--- src/rtl/xor_net_bist_if.sv ---
// Signal bundle between the XOR-network self-test sequencer and whoever
// hosts it: run control and status, plus the three operand lanes and the result.
interface xor_net_bist_if #(
  parameter int DATA_W = 16
);
  logic                     start;
  logic signed [DATA_W-1:0] net_a;
  logic signed [DATA_W-1:0] net_b;
  logic signed [DATA_W-1:0] net_c;
  logic signed [DATA_W-1:0] net_result;
  logic                     busy;
  logic                     done;
  logic                     pass;
  logic [7:0]               fail_mask;
  logic [7:0]               result_bits;
  logic [2:0]               pattern_idx;

  // Host side: requests runs, feeds back the network output.
  modport master (
    output start, net_result,
    input  net_a, net_b, net_c, busy, done, pass, fail_mask, result_bits, pattern_idx
  );

  // Sequencer side.
  modport slave (
    input  start, net_result,
    output net_a, net_b, net_c, busy, done, pass, fail_mask, result_bits, pattern_idx
  );
endinterface

--- src/rtl/xor_net_bist.sv ---
// Built-in self-test for the 3-input XOR network: walks all 8 binary operand
// patterns, thresholds each result and compares it against the XOR parity.
module xor_net_bist #(
  parameter int                       DATA_W        = 16,
  parameter int                       SETTLE_CYCLES = 4,
  parameter logic signed [DATA_W-1:0] THRESH        = 16'sh0080
) (
  input  logic           clk,
  input  logic           rst,
  xor_net_bist_if.slave  bus
);

  typedef enum logic [1:0] {
    IDLE   = 2'd0,
    SETTLE = 2'd1,
    SAMPLE = 2'd2,
    DONE   = 2'd3
  } state_t;

  localparam int                       CNT_W    = (SETTLE_CYCLES > 1) ? $clog2(SETTLE_CYCLES) : 1;
  localparam logic [CNT_W-1:0]         CNT_LAST = CNT_W'(SETTLE_CYCLES - 1);
  localparam logic signed [DATA_W-1:0] ONE      = DATA_W'(256);  // 1.0 in Q8.8

  state_t                   state_q, state_d;
  logic [2:0]               idx_q, idx_d;
  logic [CNT_W-1:0]         cnt_q, cnt_d;
  logic [7:0]               fail_mask_q, fail_mask_d;
  logic [7:0]               result_bits_q, result_bits_d;
  logic                     pass_q, pass_d;
  logic                     busy_q, busy_d;
  logic                     done_q, done_d;
  logic signed [DATA_W-1:0] net_a_q, net_a_d;
  logic signed [DATA_W-1:0] net_b_q, net_b_d;
  logic signed [DATA_W-1:0] net_c_q, net_c_d;
  logic                     dec_bit;

  function automatic logic signed [DATA_W-1:0] enc(input logic b);
    return b ? ONE : '0;
  endfunction

  // Both operands are signed, so negative results never exceed the threshold.
  assign dec_bit = (bus.net_result > THRESH);

  // NOTE: every variable gets its hold/default value before the case so no
  // path leaves one unassigned, which would otherwise infer a latch.
  always_comb begin
    state_d       = state_q;
    idx_d         = idx_q;
    cnt_d         = cnt_q;
    fail_mask_d   = fail_mask_q;
    result_bits_d = result_bits_q;
    pass_d        = pass_q;
    busy_d        = busy_q;
    done_d        = 1'b0;
    net_a_d       = net_a_q;
    net_b_d       = net_b_q;
    net_c_d       = net_c_q;

    case (state_q)
      IDLE: begin
        net_a_d = '0;
        net_b_d = '0;
        net_c_d = '0;
        if (bus.start) begin
          idx_d         = '0;
          cnt_d         = '0;
          fail_mask_d   = '0;
          result_bits_d = '0;
          pass_d        = 1'b0;
          busy_d        = 1'b1;
          state_d       = SETTLE;
        end
      end

      SETTLE: begin
        cnt_d = cnt_q + 1'b1;
        if (cnt_q == CNT_LAST) state_d = SAMPLE;
      end

      SAMPLE: begin
        result_bits_d[idx_q] = dec_bit;
        fail_mask_d[idx_q]   = dec_bit ^ (^idx_q);
        if (idx_q != 3'd7) begin
          idx_d   = idx_q + 3'd1;
          net_a_d = enc(idx_d[2]);
          net_b_d = enc(idx_d[1]);
          net_c_d = enc(idx_d[0]);
          cnt_d   = '0;
          state_d = SETTLE;
        end else begin
          // Pass includes the mismatch bit written on this same edge.
          pass_d  = (fail_mask_d == 8'h00);
          busy_d  = 1'b0;
          done_d  = 1'b1;
          net_a_d = '0;
          net_b_d = '0;
          net_c_d = '0;
          state_d = DONE;
        end
      end

      DONE:    state_d = IDLE;
      default: state_d = IDLE;
    endcase
  end

  // NOTE: sequential state uses non-blocking assignments so all registers
  // update together from the values present before the edge.
  always_ff @(posedge clk or posedge rst) begin
    if (rst) begin
      state_q       <= IDLE;
      idx_q         <= '0;
      cnt_q         <= '0;
      fail_mask_q   <= '0;
      result_bits_q <= '0;
      pass_q        <= 1'b0;
      busy_q        <= 1'b0;
      done_q        <= 1'b0;
      net_a_q       <= '0;
      net_b_q       <= '0;
      net_c_q       <= '0;
    end else begin
      state_q       <= state_d;
      idx_q         <= idx_d;
      cnt_q         <= cnt_d;
      fail_mask_q   <= fail_mask_d;
      result_bits_q <= result_bits_d;
      pass_q        <= pass_d;
      busy_q        <= busy_d;
      done_q        <= done_d;
      net_a_q       <= net_a_d;
      net_b_q       <= net_b_d;
      net_c_q       <= net_c_d;
    end
  end

  assign bus.net_a       = net_a_q;
  assign bus.net_b       = net_b_q;
  assign bus.net_c       = net_c_q;
  assign bus.busy        = busy_q;
  assign bus.done        = done_q;
  assign bus.pass        = pass_q;
  assign bus.fail_mask   = fail_mask_q;
  assign bus.result_bits = result_bits_q;
  assign bus.pattern_idx = idx_q;

endmodule

--- src/flat_wrapper.sv ---
// flat-port wrapper written by rule: the top's interface ports become plain ports
module xor_net_bist_flat 
#(
  parameter int                       DATA_W        = 16,
  parameter int                       SETTLE_CYCLES = 4,
  parameter logic signed [DATA_W-1:0] THRESH        = 16'sh0080
)
  (clk, rst, bus_start, bus_net_result, bus_net_a, bus_net_b, bus_net_c, bus_busy, bus_done, bus_pass, bus_fail_mask, bus_result_bits, bus_pattern_idx);
  xor_net_bist_if #(.DATA_W(DATA_W)) bus_i ();
  input  logic clk;
  input  logic rst;
  input wire logic [$bits(bus_i.start)-1:0] bus_start;
  input wire logic [$bits(bus_i.net_result)-1:0] bus_net_result;
  output wire logic [$bits(bus_i.net_a)-1:0] bus_net_a;
  output wire logic [$bits(bus_i.net_b)-1:0] bus_net_b;
  output wire logic [$bits(bus_i.net_c)-1:0] bus_net_c;
  output wire logic [$bits(bus_i.busy)-1:0] bus_busy;
  output wire logic [$bits(bus_i.done)-1:0] bus_done;
  output wire logic [$bits(bus_i.pass)-1:0] bus_pass;
  output wire logic [$bits(bus_i.fail_mask)-1:0] bus_fail_mask;
  output wire logic [$bits(bus_i.result_bits)-1:0] bus_result_bits;
  output wire logic [$bits(bus_i.pattern_idx)-1:0] bus_pattern_idx;
  assign bus_i.start = bus_start;
  assign bus_i.net_result = bus_net_result;
  assign bus_net_a = bus_i.net_a;
  assign bus_net_b = bus_i.net_b;
  assign bus_net_c = bus_i.net_c;
  assign bus_busy = bus_i.busy;
  assign bus_done = bus_i.done;
  assign bus_pass = bus_i.pass;
  assign bus_fail_mask = bus_i.fail_mask;
  assign bus_result_bits = bus_i.result_bits;
  assign bus_pattern_idx = bus_i.pattern_idx;
  xor_net_bist #(.DATA_W(DATA_W), .SETTLE_CYCLES(SETTLE_CYCLES), .THRESH(THRESH)) u_core (.clk(clk), .rst(rst), .bus(bus_i));
endmodule
--- config.mk ---
export PLATFORM = ihp-sg13g2
export DESIGN_NAME = xor_net_bist_flat
export DESIGN_NICKNAME = d
export VERILOG_FILES = /design/src/rtl/xor_net_bist_if.sv /design/src/rtl/xor_net_bist.sv /design/src/flat_wrapper.sv
export SDC_FILE = /design/constraint.sdc
export NUM_CORES = 1
export LEC_CHECK = 0
export BUFFER_PORTS_ARGS = -buffer_cell sg13g2_buf_1
export CAP_MARGIN = 20
export CORE_MARGIN = 25
export CORE_UTILIZATION = 44
export DETAILED_ROUTE_END_ITERATION = 10
export PLACE_DENSITY_LB_ADDON = 0.15
export SYNTH_ARGS = -nofsm -noshare
export SYNTH_HDL_FRONTEND = slang
export SYNTH_SLANG_ARGS = --single-unit
--- constraint.sdc ---
create_clock -name clk -period 1.8 [get_ports clk]
set_input_delay 0.27 -clock clk [delete_from_list [all_inputs] [get_ports clk]]
set_output_delay 0.27 -clock clk [all_outputs]
set_load 0.01 [all_outputs]
## Word-level counts from Yosys, hierarchy flattened

Cells that the tools add are included.

| storage, ports and cells | value |
|---|---|
| register bits after elaboration | 74 |
| output and inout bits | 70 |
| logic and storage cells | 71 |

| operators by class | value |
|---|---|
| add/subtract/negate cells | 2 |
| $lt $le $gt $ge | 3 |
| equal/unequal tests | 9 |
| multiplexer cells | 34 |
| bitwise gates (word level) | 1 |
| reductions and logical operators | 11 |

Operators by type and width:

| kind | count |
|---|---|
| $pmux 16 s2 | 3 |
| $mux 16 | 3 |
| $pmux 8 s2 | 2 |
| $mux 9 | 3 |
| $bwmux 8 | 2 |
| $gt 16x9->1 const B | 1 |
| $mux 2 | 5 |
| $reduce_and 3->1 | 3 |
| $logic_not 8->1 | 1 |
| $mux 8 | 1 |
| $pmux 2 s4 | 1 |
| $mux 1 | 7 |
| $eq 2x2->1 const B | 3 |
| $mux 3 | 2 |
| $pmux 2 s3 | 1 |
| $pmux 3 s2 | 1 |
| $lt 3x4->1 const B | 1 |
| $ne 2x1->1 const B | 2 |
| $ne 2x2->1 const B | 2 |
| $pmux 1 s2 | 2 |
| $reduce_and 2->1 | 2 |
| $add 3x1->3 const B | 1 |
| $demux 1 s3 | 1 |
| $ge 3x1->1 const B | 1 |
| 9 further kinds | 9 |

## Longest topological paths before layout

Gate-level depths: netlist (run 1).

| logic depth | value |
|---|---|
| depth in word-level cells | 8 |
| depth in mapped cells | 7 |

## Worst setup path before layout (run 1)

OpenSTA, ideal clock, no wires.

| path | value |
|---|---|
| path type | input -> register |
| start | input bus_net_result[14] |
| end | register u_core.pass_q, in the netlist u_core.bus.pass |
| arrival time | 0.922 ns |
| data required time | 1.671 ns |
| path slack | 0.750 ns |
| stages on the path | 6 |
| buffers on the path | 0 |
| cells stage by stage | nor4_2 -> a21oi_2 -> nor2_2 -> mux2_1 -> nand3_1 -> o21ai_1 |

| on the way | value |
|---|---|
| longest elaborated chain between the ends | 6 |

Ends and longest elaborated chain:

| what | line | RTL |
|---|---|---|
| start, declared | flat_wrapper.sv:13 | `input wire logic [$bits(bus_i.net_result)-1:0] bus_net_result;` |
| $gt 16x9->1 | xor_net_bist.sv:42 | `assign dec_bit = (bus.net_result > THRESH);` |
| $xor 1x1->1 | xor_net_bist.sv:82 | `fail_mask_d[idx_q] = dec_bit ^ (^idx_q);` |
| $bwmux 8 | xor_net_bist.sv:82 |  |
| $logic_not 8->1 | xor_net_bist.sv:92 | `pass_d = (fail_mask_d == 8'h00);` |
| $mux 1 | xor_net_bist.sv:83 | `if (idx_q != 3'd7) begin` |
| $pmux 1 s2 | xor_net_bist.sv:59 | `case (state_q)` |
| end signal, assigned | xor_net_bist.sv:128 | `pass_q <= pass_d;` |
| end, declared | xor_net_bist.sv:29 | `logic pass_q, pass_d;` |

Every way passes these cells. The select of a mux whose other input is x is not followed.
A chain may end at the register's enable or synchronous reset.

## Worst setup path after layout (run 1)

| path | value |
|---|---|
| start | register u_core.idx_q[2], in the netlist u_core.bus.pattern_idx[2] |
| end | register u_core.pass_q, in the netlist u_core.bus.pass |

| on the way | value |
|---|---|
| longest elaborated chain between the ends | 8 |
| elaborated cells on any way between the ends | 14 |
| those cells by class | order compare (2); eq/ne (2); mux (5); bitwise (1); reduce/logical (4) |

Ends and longest elaborated chain:

| what | line | RTL |
|---|---|---|
| start, declared | xor_net_bist.sv:25 | `logic [2:0] idx_q, idx_d;` |
| start signal, assigned | xor_net_bist.sv:124 | `idx_q <= idx_d;` |
| $lt 3x4->1 (not written as such) / $ge 3x1->1 (equally long branches) | xor_net_bist.sv:82 |  |
| $logic_and 1x1->1 (not written as such) | xor_net_bist.sv:82 |  |
| $mux 1 (not written as such) | xor_net_bist.sv:82 |  |
| $demux 1 s3 | xor_net_bist.sv:82 |  |
| $bwmux 8 | xor_net_bist.sv:82 |  |
| $logic_not 8->1 | xor_net_bist.sv:92 |  |
| $mux 1 | xor_net_bist.sv:83 |  |
| $pmux 1 s2 | xor_net_bist.sv:59 |  |

Parallel ways exist; a longest one is shown, timed or not. The select of a mux whose other input is x is not followed.

==> results.md, run 1 <==
* Status: finished clean
* CTS tree: done
* Initial DRC count at 90
* Crit-path cells: buf_1 > mux2_1 > nor3_1 > nor2_1 > o21ai_1 > nand4_1 > o21ai_1
* Worst Hold Class: register to register
* Detailed-route via count at 1474
* PortBufs at 43
* Max Cap Viol at 0
* Core area at around 6600 µm²
* Die width at 134 µm
* Worst path most repeated cell: o21ai_1
* Initial antenna violation count at 0
* WL/cell at roughly 27 µm
* Share of power burned in registers at between 50 and 60%
* Period utilisation layout at roughly two thirds
* Worst slew margin at 86.4%
* Minimum clock period after layout at ~1200 ps
* Fin nets at 295
* CTS Buffer Depth at 2
* Commonest non-fill, non-tap cell in the layout: buf_1
* CTS H-tree depth at 3
* Worst-margin pin slew at 342 ps
* Post-cts gate resize count at 0
* Root Driver: buf_4
* Cell variety after synth at 29
* Buffer count from post-CTS setup fixing at 0
* CTS buffer count at 9
* Initial Utilization at 46.9%
* Worst Path Arrival at 1300 ps
* Ys Warns at 1
* Crit path buf inv count at 1
* CTS sink cnt at 29
* Syn Std Cell Area at slightly above 3000 µm²
* CP peak stage delay at about 230 ps
* Max-fanout violation count at 0
* Top cell type's share of synthesized area at about 46%
* Static leakage at between 150 and 200 nW
* Pin count of the biggest net entering global routing at 9
* Sequential share of the synthesized area at a little under half
* Power Internal at 1.41 mW
* Power Density at between 500 and 600 nW/µm²
* Comb pwr share at roughly 27%
* Global-route wire length before repair at between 10000 and 15000 µm
* Clock power frac at approximately 17%
* Gpl congestion at approximately 0.57
* Worst Skew at between 5 and 6 ps
* I/O Pins at 89
* Ant. Diodes at 0
* Switching pwr at 0.579 mW
* Worst-skew pair later-pin latency at 220 ps
* Worst Hold Slack at roughly 300 ps
* Clk pin slew, worst setup/hold paths at roughly 40 ps
* Vias in the first global route at 1600
* Area grow syn2layout at 15.2%
* Die height at between 100 and 150 µm
* RSZ-0062 raised after global routing: no
* DRC at 0
* CP Launch Type: register
* Highest-count cells in the layout ignoring fill and taps: buf_1 (56), tielo (45), dfrbpq_1 (29), o21ai_1 (24), inv_1 (21)
* Sw Share at between 20 and 30%
* HPWL after DPL at 6110 µm
* # Taps at 0
* Grt ovf at 0
* Crit Path Max Fanout at 8
* Top delay family on crit path: simple AND/OR/NAND/NOR gates
* Setup TNS at 0 ps
* Avg Cell Area, Syn at 14.3 µm²
* Max-slew violations at 0
* Share of post-route cells with drive strength above 1 at ~6.1%
* Synth top area cells: dfrbpq_1 (46%), buf_1 (11%), o21ai_1 (7.0%)
* Setup CP Type: register to register
* Hold-fix buffers, CTS at 0
* ANT nets after route at 0
* Worst path slowest cell: dfrbpq_1
* CP required at approximately 1900 ps
* IR drop worst, VDD at ~2.6 mV
* Row count at 21
* Final Hold Violating Endpoints at 0
* 1st-pass router iterations at 4
* Worst setup EP type: register
* Cells after Synth at between 200 and 250
* Synth area leader: dfrbpq_1
* Yosys reg bits at 29
* Fmax achieved at 0.834 GHz
* Final wirelength at ~7400 µm
* Total GRT Usage at 5.77%
* Vias/cell at 5.32
* Setup violators final at 0
* DIE AREA at ~18000 µm²
==> registers in the layout, summed over array words and instances (netlist names) <==
name / cells
u_core.bus.fail_mask: 8
u_core.state_q: 2
u_core.bus.net_c: 1
u_core.bus.result_bits: 8
u_core.cnt_q: 2
u_core.bus.busy: 1
u_core.bus.pattern_idx: 3
u_core.bus.net_a: 1
u_core.bus.net_b: 1
u_core.bus.pass: 1
u_core.bus.done: 1
==> metal layers <==
metal   GRT usage [%]  vias up  wire, µm
Metal5              0        -         0
Metal2           13.5      660      3500
Metal4         0.0773        0       212
Metal1              -      787         -
Metal3           9.89       27      3680
==> power groups by stage <==
stage	sequential, mW	combinational [mW]	clock [mW]
final	1.10	0.544	0.346
after global routing	1.11	0.621	0.385
after CTS	1.10	0.542	0.357
after detailed placement	1.11	0.537	0
after global placement	1.11	0.538	0
after floorplan	1.11	0.414	0
==> metrics by stage <==
| step | cells | area (µm²) | util (%) | power, mW | worst slack (ps) |
|---|---|---|---|---|---|
| after floorplan | 261 | 3430 | - | 1.52 | 750 |
| after global placement | 265 | 3430 | 51.8 | 1.65 | 557 |
| after detailed placement | 265 | 3430 | 51.8 | 1.65 | 535 |
| after CTS | 277 | 3580 | 54.0 | 2.00 | 607 |
| after global routing | 277 | 3580 | 54.0 | 2.12 | 487 |
| final | 277 | 3580 | 54.0 | 1.99 | 602 |
==> cell usage after synthesis, drive strengths merged <==
cell,instances
a22oi,10
xor2,1
tielo,1
a21oi,8
nor2,12
nand3,7
and4,2
nor2b,3
buf,53
nor4,3
or3,1
and3,1
dfrbpq,29
nand2,10
nand4,1
a21o,11
xnor2,2
o21ai,24
nand2b,4
nor3,13
or2,1
inv,18
mux2,2
==> cell type report <==
type	instances	area [µm²]
clock buffer	9	131
clock inverter	3	16.3
fill	407	3050
inverter	18	98.0
multi-input combinational	116	1170
sequential	29	1420
tie	45	327
timing repair buffer	57	415
==> final timing paths <==
path,from,endpoint,depth (start not counted),slack [ps]
hold reg to reg,u_core.bus.net_b[8],u_core.bus.net_b[8],2,300
setup reg to reg,u_core.bus.pattern_idx[2],u_core.bus.pass,7,600
max in group asynchronous,rst,u_core.bus.result_bits[5],4,980
hold / removal,u_core.bus.net_b[8],u_core.bus.net_b[8],2,300
setup / recovery,u_core.bus.pattern_idx[2],u_core.bus.pass,7,600
min in group asynchronous,rst,u_core.state_q[0],2,390
==> tightest hold or removal path, stage by stage (launching register included) <==
cell and delay, ps:
dfrbpq_1 180, nand2_1 40, o21ai_1 40
==> kinds of logic after synthesis <==
| logic type | count (synthesis) | synth area share [%] |
|---|---|---|
| and+or+nand+nor | 58 | 17.5 |
| xor gates and xnor gates | 3 | 1.40 |
| other | 1 | 0.233 |
| DFF | 29 | 45.7 |
| buffers and inverters | 71 | 16.3 |
| muxes | 2 | 1.17 |
| AOI/OAI and AO/OA | 53 | 17.7 |
(Power assumes the default switching activity.)
==> run 2, diff against run 1 <==
--- a/config.mk
+++ b/config.mk
@@ -5,6 +5,7 @@
 export SDC_FILE = /design/constraint.sdc
 export NUM_CORES = 1
 export LEC_CHECK = 0
+export ABC_AREA = 1
 export BUFFER_PORTS_ARGS = -buffer_cell sg13g2_buf_1
 export CAP_MARGIN = 20
 export CORE_MARGIN = 25
==> constraint.sdc (replaced) <==
create_clock -name clk -period 1 [get_ports clk]
set_input_delay 0.15 -clock clk [delete_from_list [all_inputs] [get_ports clk]]
set_output_delay 0.15 -clock clk [all_outputs]
set_load 0.01 [all_outputs]
==> results.md, run 2 <==
* Status: finished clean
* Worst setup path end: u_core.bus.pass
* Final setup margin at 31.1 ps (-571 ps)
* Total power at 3.93 mW (+97%)
* Power Density at 983 nW/µm² (+77%)
* CP required at 1100 ps (-800 ps)
* CTS H-tree depth at 3 (unchanged)
* Simple logic cell fraction of the synthesized area at 24.7% (+7.1 points)
* Metal4 wire len at 19 µm (-91%)
* Static leakage at 179 nW (-9.3%)
* RSZ-0062 raised after global routing: yes
* Count leader, synth: buf_1
* Grt ovf at 0 (unchanged)
* CTS tree: done
* Most common library cells after synthesis: buf_1 (47), o21ai_1 (31), dfrbpq_1 (29)
* Post-synthesis mux area share at 0% (-1.2 points)
* Area occupied by multi-input gates at 1180 µm² (+0.15%)
* Worst setup EP type: register
* Ys Warns at 1 (unchanged)
* Max-slew violations at 0 (unchanged)
* Fin nets at 358 (+21%)
* Root Driver: buf_4
* Synth top area cells: dfrbpq_1 (46%), buf_1 (11%), o21ai_1 (9.0%)
* XOR/XNOR Fraction of Synth Area at 0% (-1.4 points)
* Syn Std Cell Area at 3120 µm² (+0.35%)
* Crit-path cells: buf_1 > nor3_2 > inv_2 > nand2_1 > nor2b_2 > nand2_2 > nor2_2 > nand3_1 > nand2_1
* Compound-gate portion of the synthesized area at 11.9% (-5.8 points)
* Max Cap Viol at 0 (unchanged)
* DIE AREA at 18000 µm² (+0.22%)
* Initial DRC count at 59 (-34%)
* Area grow syn2layout at 28.2%
* PortBufs at 43 (unchanged)
* Worst Hold Class: input port to register
* Fmax achieved at 1.03 GHz (+24%)
* Share of post-route cells with drive strength above 1 at 18.2% (+12 points)
* Vias/cell at 4.50 (-15%)
* Cell variety after synth at 19 (-34%)
* Top cell type's share of synthesized area at 45.5% (-0.16 points)
* Period utilisation layout at 96.9% (+30 points)
* R2r setup slk at 30 ps (-570 ps)
* Avg Cell Area, Syn at 13.2 µm² (-8.1%)
* 1st-pass router iterations at 4 (unchanged)
* Filler cells at 376 (-7.6%)
* Initial antenna violation count at 0 (unchanged)
* Die width at 134 µm (+0.11%)
* Vias in the first global route at 1639 (+2.4%)
* CTS buffer count at 9 (unchanged)
* DRC at 0 (unchanged)
* Ant. Diodes at 0 (unchanged)
* Register area at 1430 µm² (+0.38%)
* Total GRT Usage at 5.38% (-0.39 points)
* HPWL after DPL at 6070 µm (-0.78%)
* Final Hold Violating Endpoints at 0 (unchanged)
* Crit Path Max Fanout at 5 (-3)
* Crit Reg-Reg Endpoint: u_core.bus.pass
* Global-route wire length before repair at 10300 µm (-6.2%)
* Worst-skew pair later-pin latency at 220 ps (about the same)
* Post-Place Setup Slack at -34.1 ps (-569 ps)
* Worst slew margin at 92.4% (+6.0 points)
* Fin cells at 340 (+23%)
* Largest family of logic cells by synthesized area: simple AND/OR/NAND/NOR gates
* Gpl congestion at 0.519 (-8.4%)
* IR drop worst, VDD at 13.4 mV (+420%)
* Max-fanout violation count at 0 (unchanged)
* CP Launch Type: register
* Highest-count cells in the layout ignoring fill and taps: buf_1 (86), tielo (45), o21ai_1 (31), dfrbpq_1 (26), inv_1 (25)
* Cells after Synth at 237 (+9.2%)
* Core area at 6630 µm² (unchanged)
* Top sig layer: Metal4
* # Taps at 0 (unchanged)
* WL/cell at 21.0 µm (-21%)
* Top delay family on crit path: simple AND/OR/NAND/NOR gates
* Crit path buf inv count at 2 (+1)
* RR Startpoint: u_core.bus.pattern_idx[0]
* Routed wl Metal3 at 3570 µm (-3.1%)
* Most used DFF post-synth: dfrbpq_1
* Minimum clock period after layout at 969 ps (-229 ps)
* Wl on Metal2 at 3560 µm (+1.9%)
* Detailed-route via count at 1529 (+3.7%)
* ANT nets after route at 0 (unchanged)
* Row count at 21 (unchanged)
* Setup CP Type: register to register
* Worst path depth at 9 (+2)
* Critical path startpoint: u_core.bus.pattern_idx[0]
* CTS sink cnt at 29 (unchanged)
* Worst-margin pin slew at 192 ps (-150 ps)
* Worst path most repeated cell: nand2_1
* Worst Path Arrival at 1070 ps (-230 ps)
* Die height at 134 µm (+0.11%)
* I/O Pins at 89 (unchanged)
* Clk pin slew, worst setup/hold paths at 40 ps (about the same)
* CP peak stage delay at 220 ps (about the same)
* Worst path slowest cell: dfrbpq_2
* Placed cell count at 321 (+21%)
* Worst Skew at 4.11 ps (-1.12 ps)
* Cells on worst reg2reg path at 9 (+2)
* Yosys reg bits at 29 (unchanged)
* Synth area leader: dfrbpq_1
* Pin count of the biggest net entering global routing at 9 (unchanged)
* Initial Utilization at 47.1% (+0.16 points)
* Final wirelength at 7150 µm (-3.3%)
* CTS Buffer Depth at 2 (unchanged)
* Commonest non-fill, non-tap cell in the layout: buf_1
* Setup violators final at 0 (unchanged)
* Sequential share of the synthesized area at 45.5% (-0.16 points)
-- run 2: changes by cell type in the layout (fill, tap and decap cells not counted), sizes merged, moves of 2 or more --
cell,change
buf,+37
nand2,+25
inv,+15
nor2,+14
a22oi,-10
a21o,-9
nor3,-7
o21ai,+7
nor2b,+3
nor4,-3
and4,-2
mux2,-2
nand3,+2
xnor2,-2
-- run 2: layout make-up --
| cell class | instances | area share [%] |
|---|---|---|
| clock buffer | 9 | 3.27 |
| clock inverter | 3 | 0.408 |
| inverter | 33 | 5.35 |
| multi-input combinational | 127 | 29.4 |
| sequential | 29 | 35.6 |
| tie | 45 | 8.16 |
| timing repair buffer | 94 | 17.8 |
-- run 2: repair_timing --
action | CTS | global route
cloned | 0 | 0
setup buffers | 0 | 7
pin swaps | 0 | 4
hold buffers | 0 | 0
setup endpoints to repair | 4 | 16
gates resized for setup | 3 | 10
-- run 2: how the worst min path moves through the flow --
stage / slack, ps / start / endpoint / cells after the start
CTS: 260 / bus_start / u_core.cnt_q[0] / 6
global placement: 280 / u_core.bus.result_bits[2] / u_core.bus.result_bits[2] / 2
finish: 260 / bus_start / u_core.cnt_q[0] / 6
detailed placement: 280 / u_core.bus.result_bits[1] / u_core.bus.result_bits[1] / 2
global route: 280 / bus_start / u_core.cnt_q[0] / 6
floorplan: 280 / u_core.cnt_q[0] / u_core.cnt_q[0] / 1
-- run 2: kinds of logic (layout without fill, tap and decap cells) --
logic type	after synthesis	count (layout)
and+or+nand+nor	87	87
buffers and inverters	80	139
AOI/OAI and AO/OA	40	40
DFF	29	29
other	1	45
-- run 2: report_power, final --
part | internal (mW) | switching, mW
logic | 0.466 | 0.739
clock network | 0.337 | 0.274
registers | 1.99 | 0.130
total | 2.79 | 1.14
-- run 2: per-layer routing --
| metal | vias to the layer above | GRT usage, % |
|---|---|---|
| Metal1 | 878 | - |
| Metal2 | 645 | 11.8 |
| Metal3 | 6 | 9.87 |
| Metal4 | 0 | 0 |
| Metal5 | - | 0 |
-- run 2: worst min-delay path, delay by kind of cell --
| family | cells | cell delay [ps] |
|---|---|---|
| AOI/OAI and AO/OA | 2 | 120 |
| and+or+nand+nor | 1 | 30 |
| buffers and inverters | 3 | 140 |
-- run 2: per-stage QoR --
stage,hold slack [ps],setup TNS [ps],instance area (µm²),utilization (%)
2_1_floorplan,280,0,3440,-
3_3_place_gp,276,-54.5,3760,56.7
3_5_place_dp,280,-69.8,3760,56.7
4_1_cts,262,0,3910,59.0
5_1_grt,280,-108,4000,60.3
6_report,257,0,4000,60.3
==> run 3, diff against run 2 <==
==> constraint.sdc (replaced) <==
create_clock -name clk -period 1.1 [get_ports clk]
set_input_delay 0.165 -clock clk [delete_from_list [all_inputs] [get_ports clk]]
set_output_delay 0.165 -clock clk [all_outputs]
set_load 0.01 [all_outputs]
==> results.md, run 3 (synthesis gave the netlist of run 2 again) <==
* Detailed-route via count at 1467 (-4.1%)
* Max-fanout violation count at 0 (unchanged)
* Grt ovf at 0 (unchanged)
* Root Driver: buf_4
* Die height at 134 µm (unchanged)
* Power Internal at 2.44 mW (-12%)
* Ant. Diodes at 0 (unchanged)
* RSZ-0062 raised after global routing: no
* Final wirelength at 7050 µm (-1.4%)
* Vias/cell at 4.73 (+5.2%)
* Switching pwr at 1.01 mW (-11%)
* 1st-pass router iterations at 4 (unchanged)
* Highest-count cells in the layout ignoring fill and taps: buf_1 (61), tielo (45), o21ai_1 (31), dfrbpq_1 (27), inv_1 (26)
* Setup violators final at 0 (unchanged)
* Cell Area, Placed at 3580 µm² (-4.6%)
* I/O Pins at 89 (unchanged)
* Gpl congestion at 0.507 (-2.2%)
* Power Density at 920 nW/µm² (-6.4%)
* CTS H-tree depth at 3 (unchanged)
* Max-slew violations at 0 (unchanged)
* Top sig layer: Metal4
* Finished Core Util at 56.7% (-3.7 points)
* Minimum clock period after layout at 988 ps (+19.5 ps)
* Sw Share at 29.3% (+0.27 points)
* Fin nets at 328 (-8.4%)
* PortBufs at 43 (unchanged)
* Die width at 134 µm (unchanged)
* Placed cell count at 298 (-7.2%)
* Commonest non-fill, non-tap cell in the layout: buf_1
* DRC at 0 (unchanged)
* Worst-skew pair later-pin latency at 220 ps (about the same)
* # Taps at 0 (unchanged)
* Pin count of the biggest net entering global routing at 9 (unchanged)
* Post-Place Setup Slack at -9.76 ps (+24.3 ps)
* ANT nets after route at 0 (unchanged)
* CTS sink cnt at 29 (unchanged)
* Initial DRC count at 78 (+32%)
* CTS Buffer Depth at 2 (unchanged)
* Period utilisation layout at 89.9% (-7.0 points)
* Hold-fix buffers, CTS at 0 (unchanged)
* Setup CP Type: register to register
* Routed wl Metal3 at 3420 µm (-4.2%)
* Clk pin slew, worst setup/hold paths at 40 ps (about the same)
* Area grow syn2layout at 20.3%
* Worst Hold Class: input port to register
* Metal4 wire len at 210 µm (+1000%)
* Total GRT Usage at 5.51% (+0.13 points)
* Buffer count from post-CTS setup fixing at 0 (unchanged)
* Final setup margin at 112 ps (+80.5 ps)
* CP required at 1210 ps (+110 ps)
* Static leakage at 193 nW (+7.7%)
* Wl on Metal2 at 3420 µm (-4.0%)
* CTS tree: done
* DIE AREA at 18000 µm² (unchanged)
* Share of post-route cells with drive strength above 1 at 16.8% (-1.5 points)
* Top delay family on crit path: simple AND/OR/NAND/NOR gates
* IR drop worst, VDD at 6.25 mV (-53%)
* Setup TNS at 0 ps (unchanged)
* Post-cts gate resize count at 0 (-3)
* Share of power burned in registers at 55.8% (+2.0 points)
* Core area at 6630 µm² (unchanged)
* Fmax achieved at 1.01 GHz (-2.0%)
* Worst path most repeated cell: nand2_1
* CTS buffer count at 9 (unchanged)
* Initial Utilization at 47.1% (unchanged)
* CP Launch Type: register
* Final Hold Violating Endpoints at 0 (unchanged)
* Global-route wire length before repair at 10400 µm (+0.83%)
* Status: finished clean
* WL/cell at 22.8 µm (+8.1%)
* Row count at 21 (unchanged)
* Crit path buf inv count at 2 (unchanged)
* Initial antenna violation count at 0 (unchanged)
* Worst Path Arrival at 1100 ps (+30 ps)
* HPWL after DPL at 6060 µm (about the same)
* Worst Skew at 4.89 ps (+0.787 ps)
* Clock power frac at 16.4% (+0.9 points)
* Worst slew margin at 90.9% (-1.4 points)
* Comb pwr share at 27.8% (-2.9 points)
* Worst path slowest cell: dfrbpq_1
* CP peak stage delay at 220 ps (about the same)
* Worst setup EP type: register
* Crit Path Max Fanout at 4 (-1)
* Worst-margin pin slew at 227 ps (+35.6 ps)
* Fin cells at 310 (-8.8%)
* Vias in the first global route at 1544 (-5.8%)
* Final cell area excluding filler cells at 3760 µm² (-6.1%)
* Crit-path cells: buf_1 > nor2_2 > inv_1 > nand2_1 > nor2b_2 > nand2_2 > nor2b_1 > nand3_1 > nand2_1
* Max Cap Viol at 0 (unchanged)
[run 3: tightest hold or removal path: cells and delay by family]
kind	cells	cell delay, ps
simple gates	2	120
compound gates	1	70
buf+inv	1	60
[run 3: final timing paths]
path,startpoint,to,slack (ps),depth (start not counted)
min in group asynchronous,rst,u_core.bus.pattern_idx[1],270,2
worst min-delay path,bus_net_result[15],u_core.bus.fail_mask[3],230,4
worst max-delay path,u_core.bus.pattern_idx[2],u_core.bus.pass,110,9
worst min register to register,u_core.bus.result_bits[1],u_core.bus.result_bits[1],280,2
worst max register to register,u_core.bus.pattern_idx[2],u_core.bus.pass,110,9
max in group asynchronous,rst,u_core.bus.result_bits[4],530,3
[run 3: power by group through the flow]
stage                     clock network, mW  registers [mW]  logic (mW)
final                                 0.566            1.93       0.960
after global routing                  0.637            1.95        1.10
after CTS                             0.579            1.92       0.954
after detailed placement                  0            1.94       0.948
after global placement                    0            1.93       0.944
after floorplan                           0            1.96       0.588
[run 3: metal layers]
| metal | vias up | global-route usage (%) |
|---|---|---|
| Metal3 | 39 | 9.79 |
| Metal4 | 0 | 0 |
| Metal5 | - | 0 |
| Metal1 | 820 | - |
| Metal2 | 608 | 12.5 |
[run 3: through the flow]
stage / hold slack [ps] / total power, mW
3_3_place_gp: 274 / 2.88
2_1_floorplan: 280 / 2.55
5_1_grt: 239 / 3.70
6_report: 228 / 3.45
3_5_place_dp: 279 / 2.89
4_1_cts: 262 / 3.46
[run 3: layout make-up]
class | instances | area (µm²)
multi-input cells | 127 | 1160
clock buffers | 9 | 131
clock inverters | 3 | 16.3
inverters | 33 | 212
flip-flops and latches | 29 | 1420
tie cells | 45 | 327
fillers | 386 | 2870
repair buffers | 64 | 484
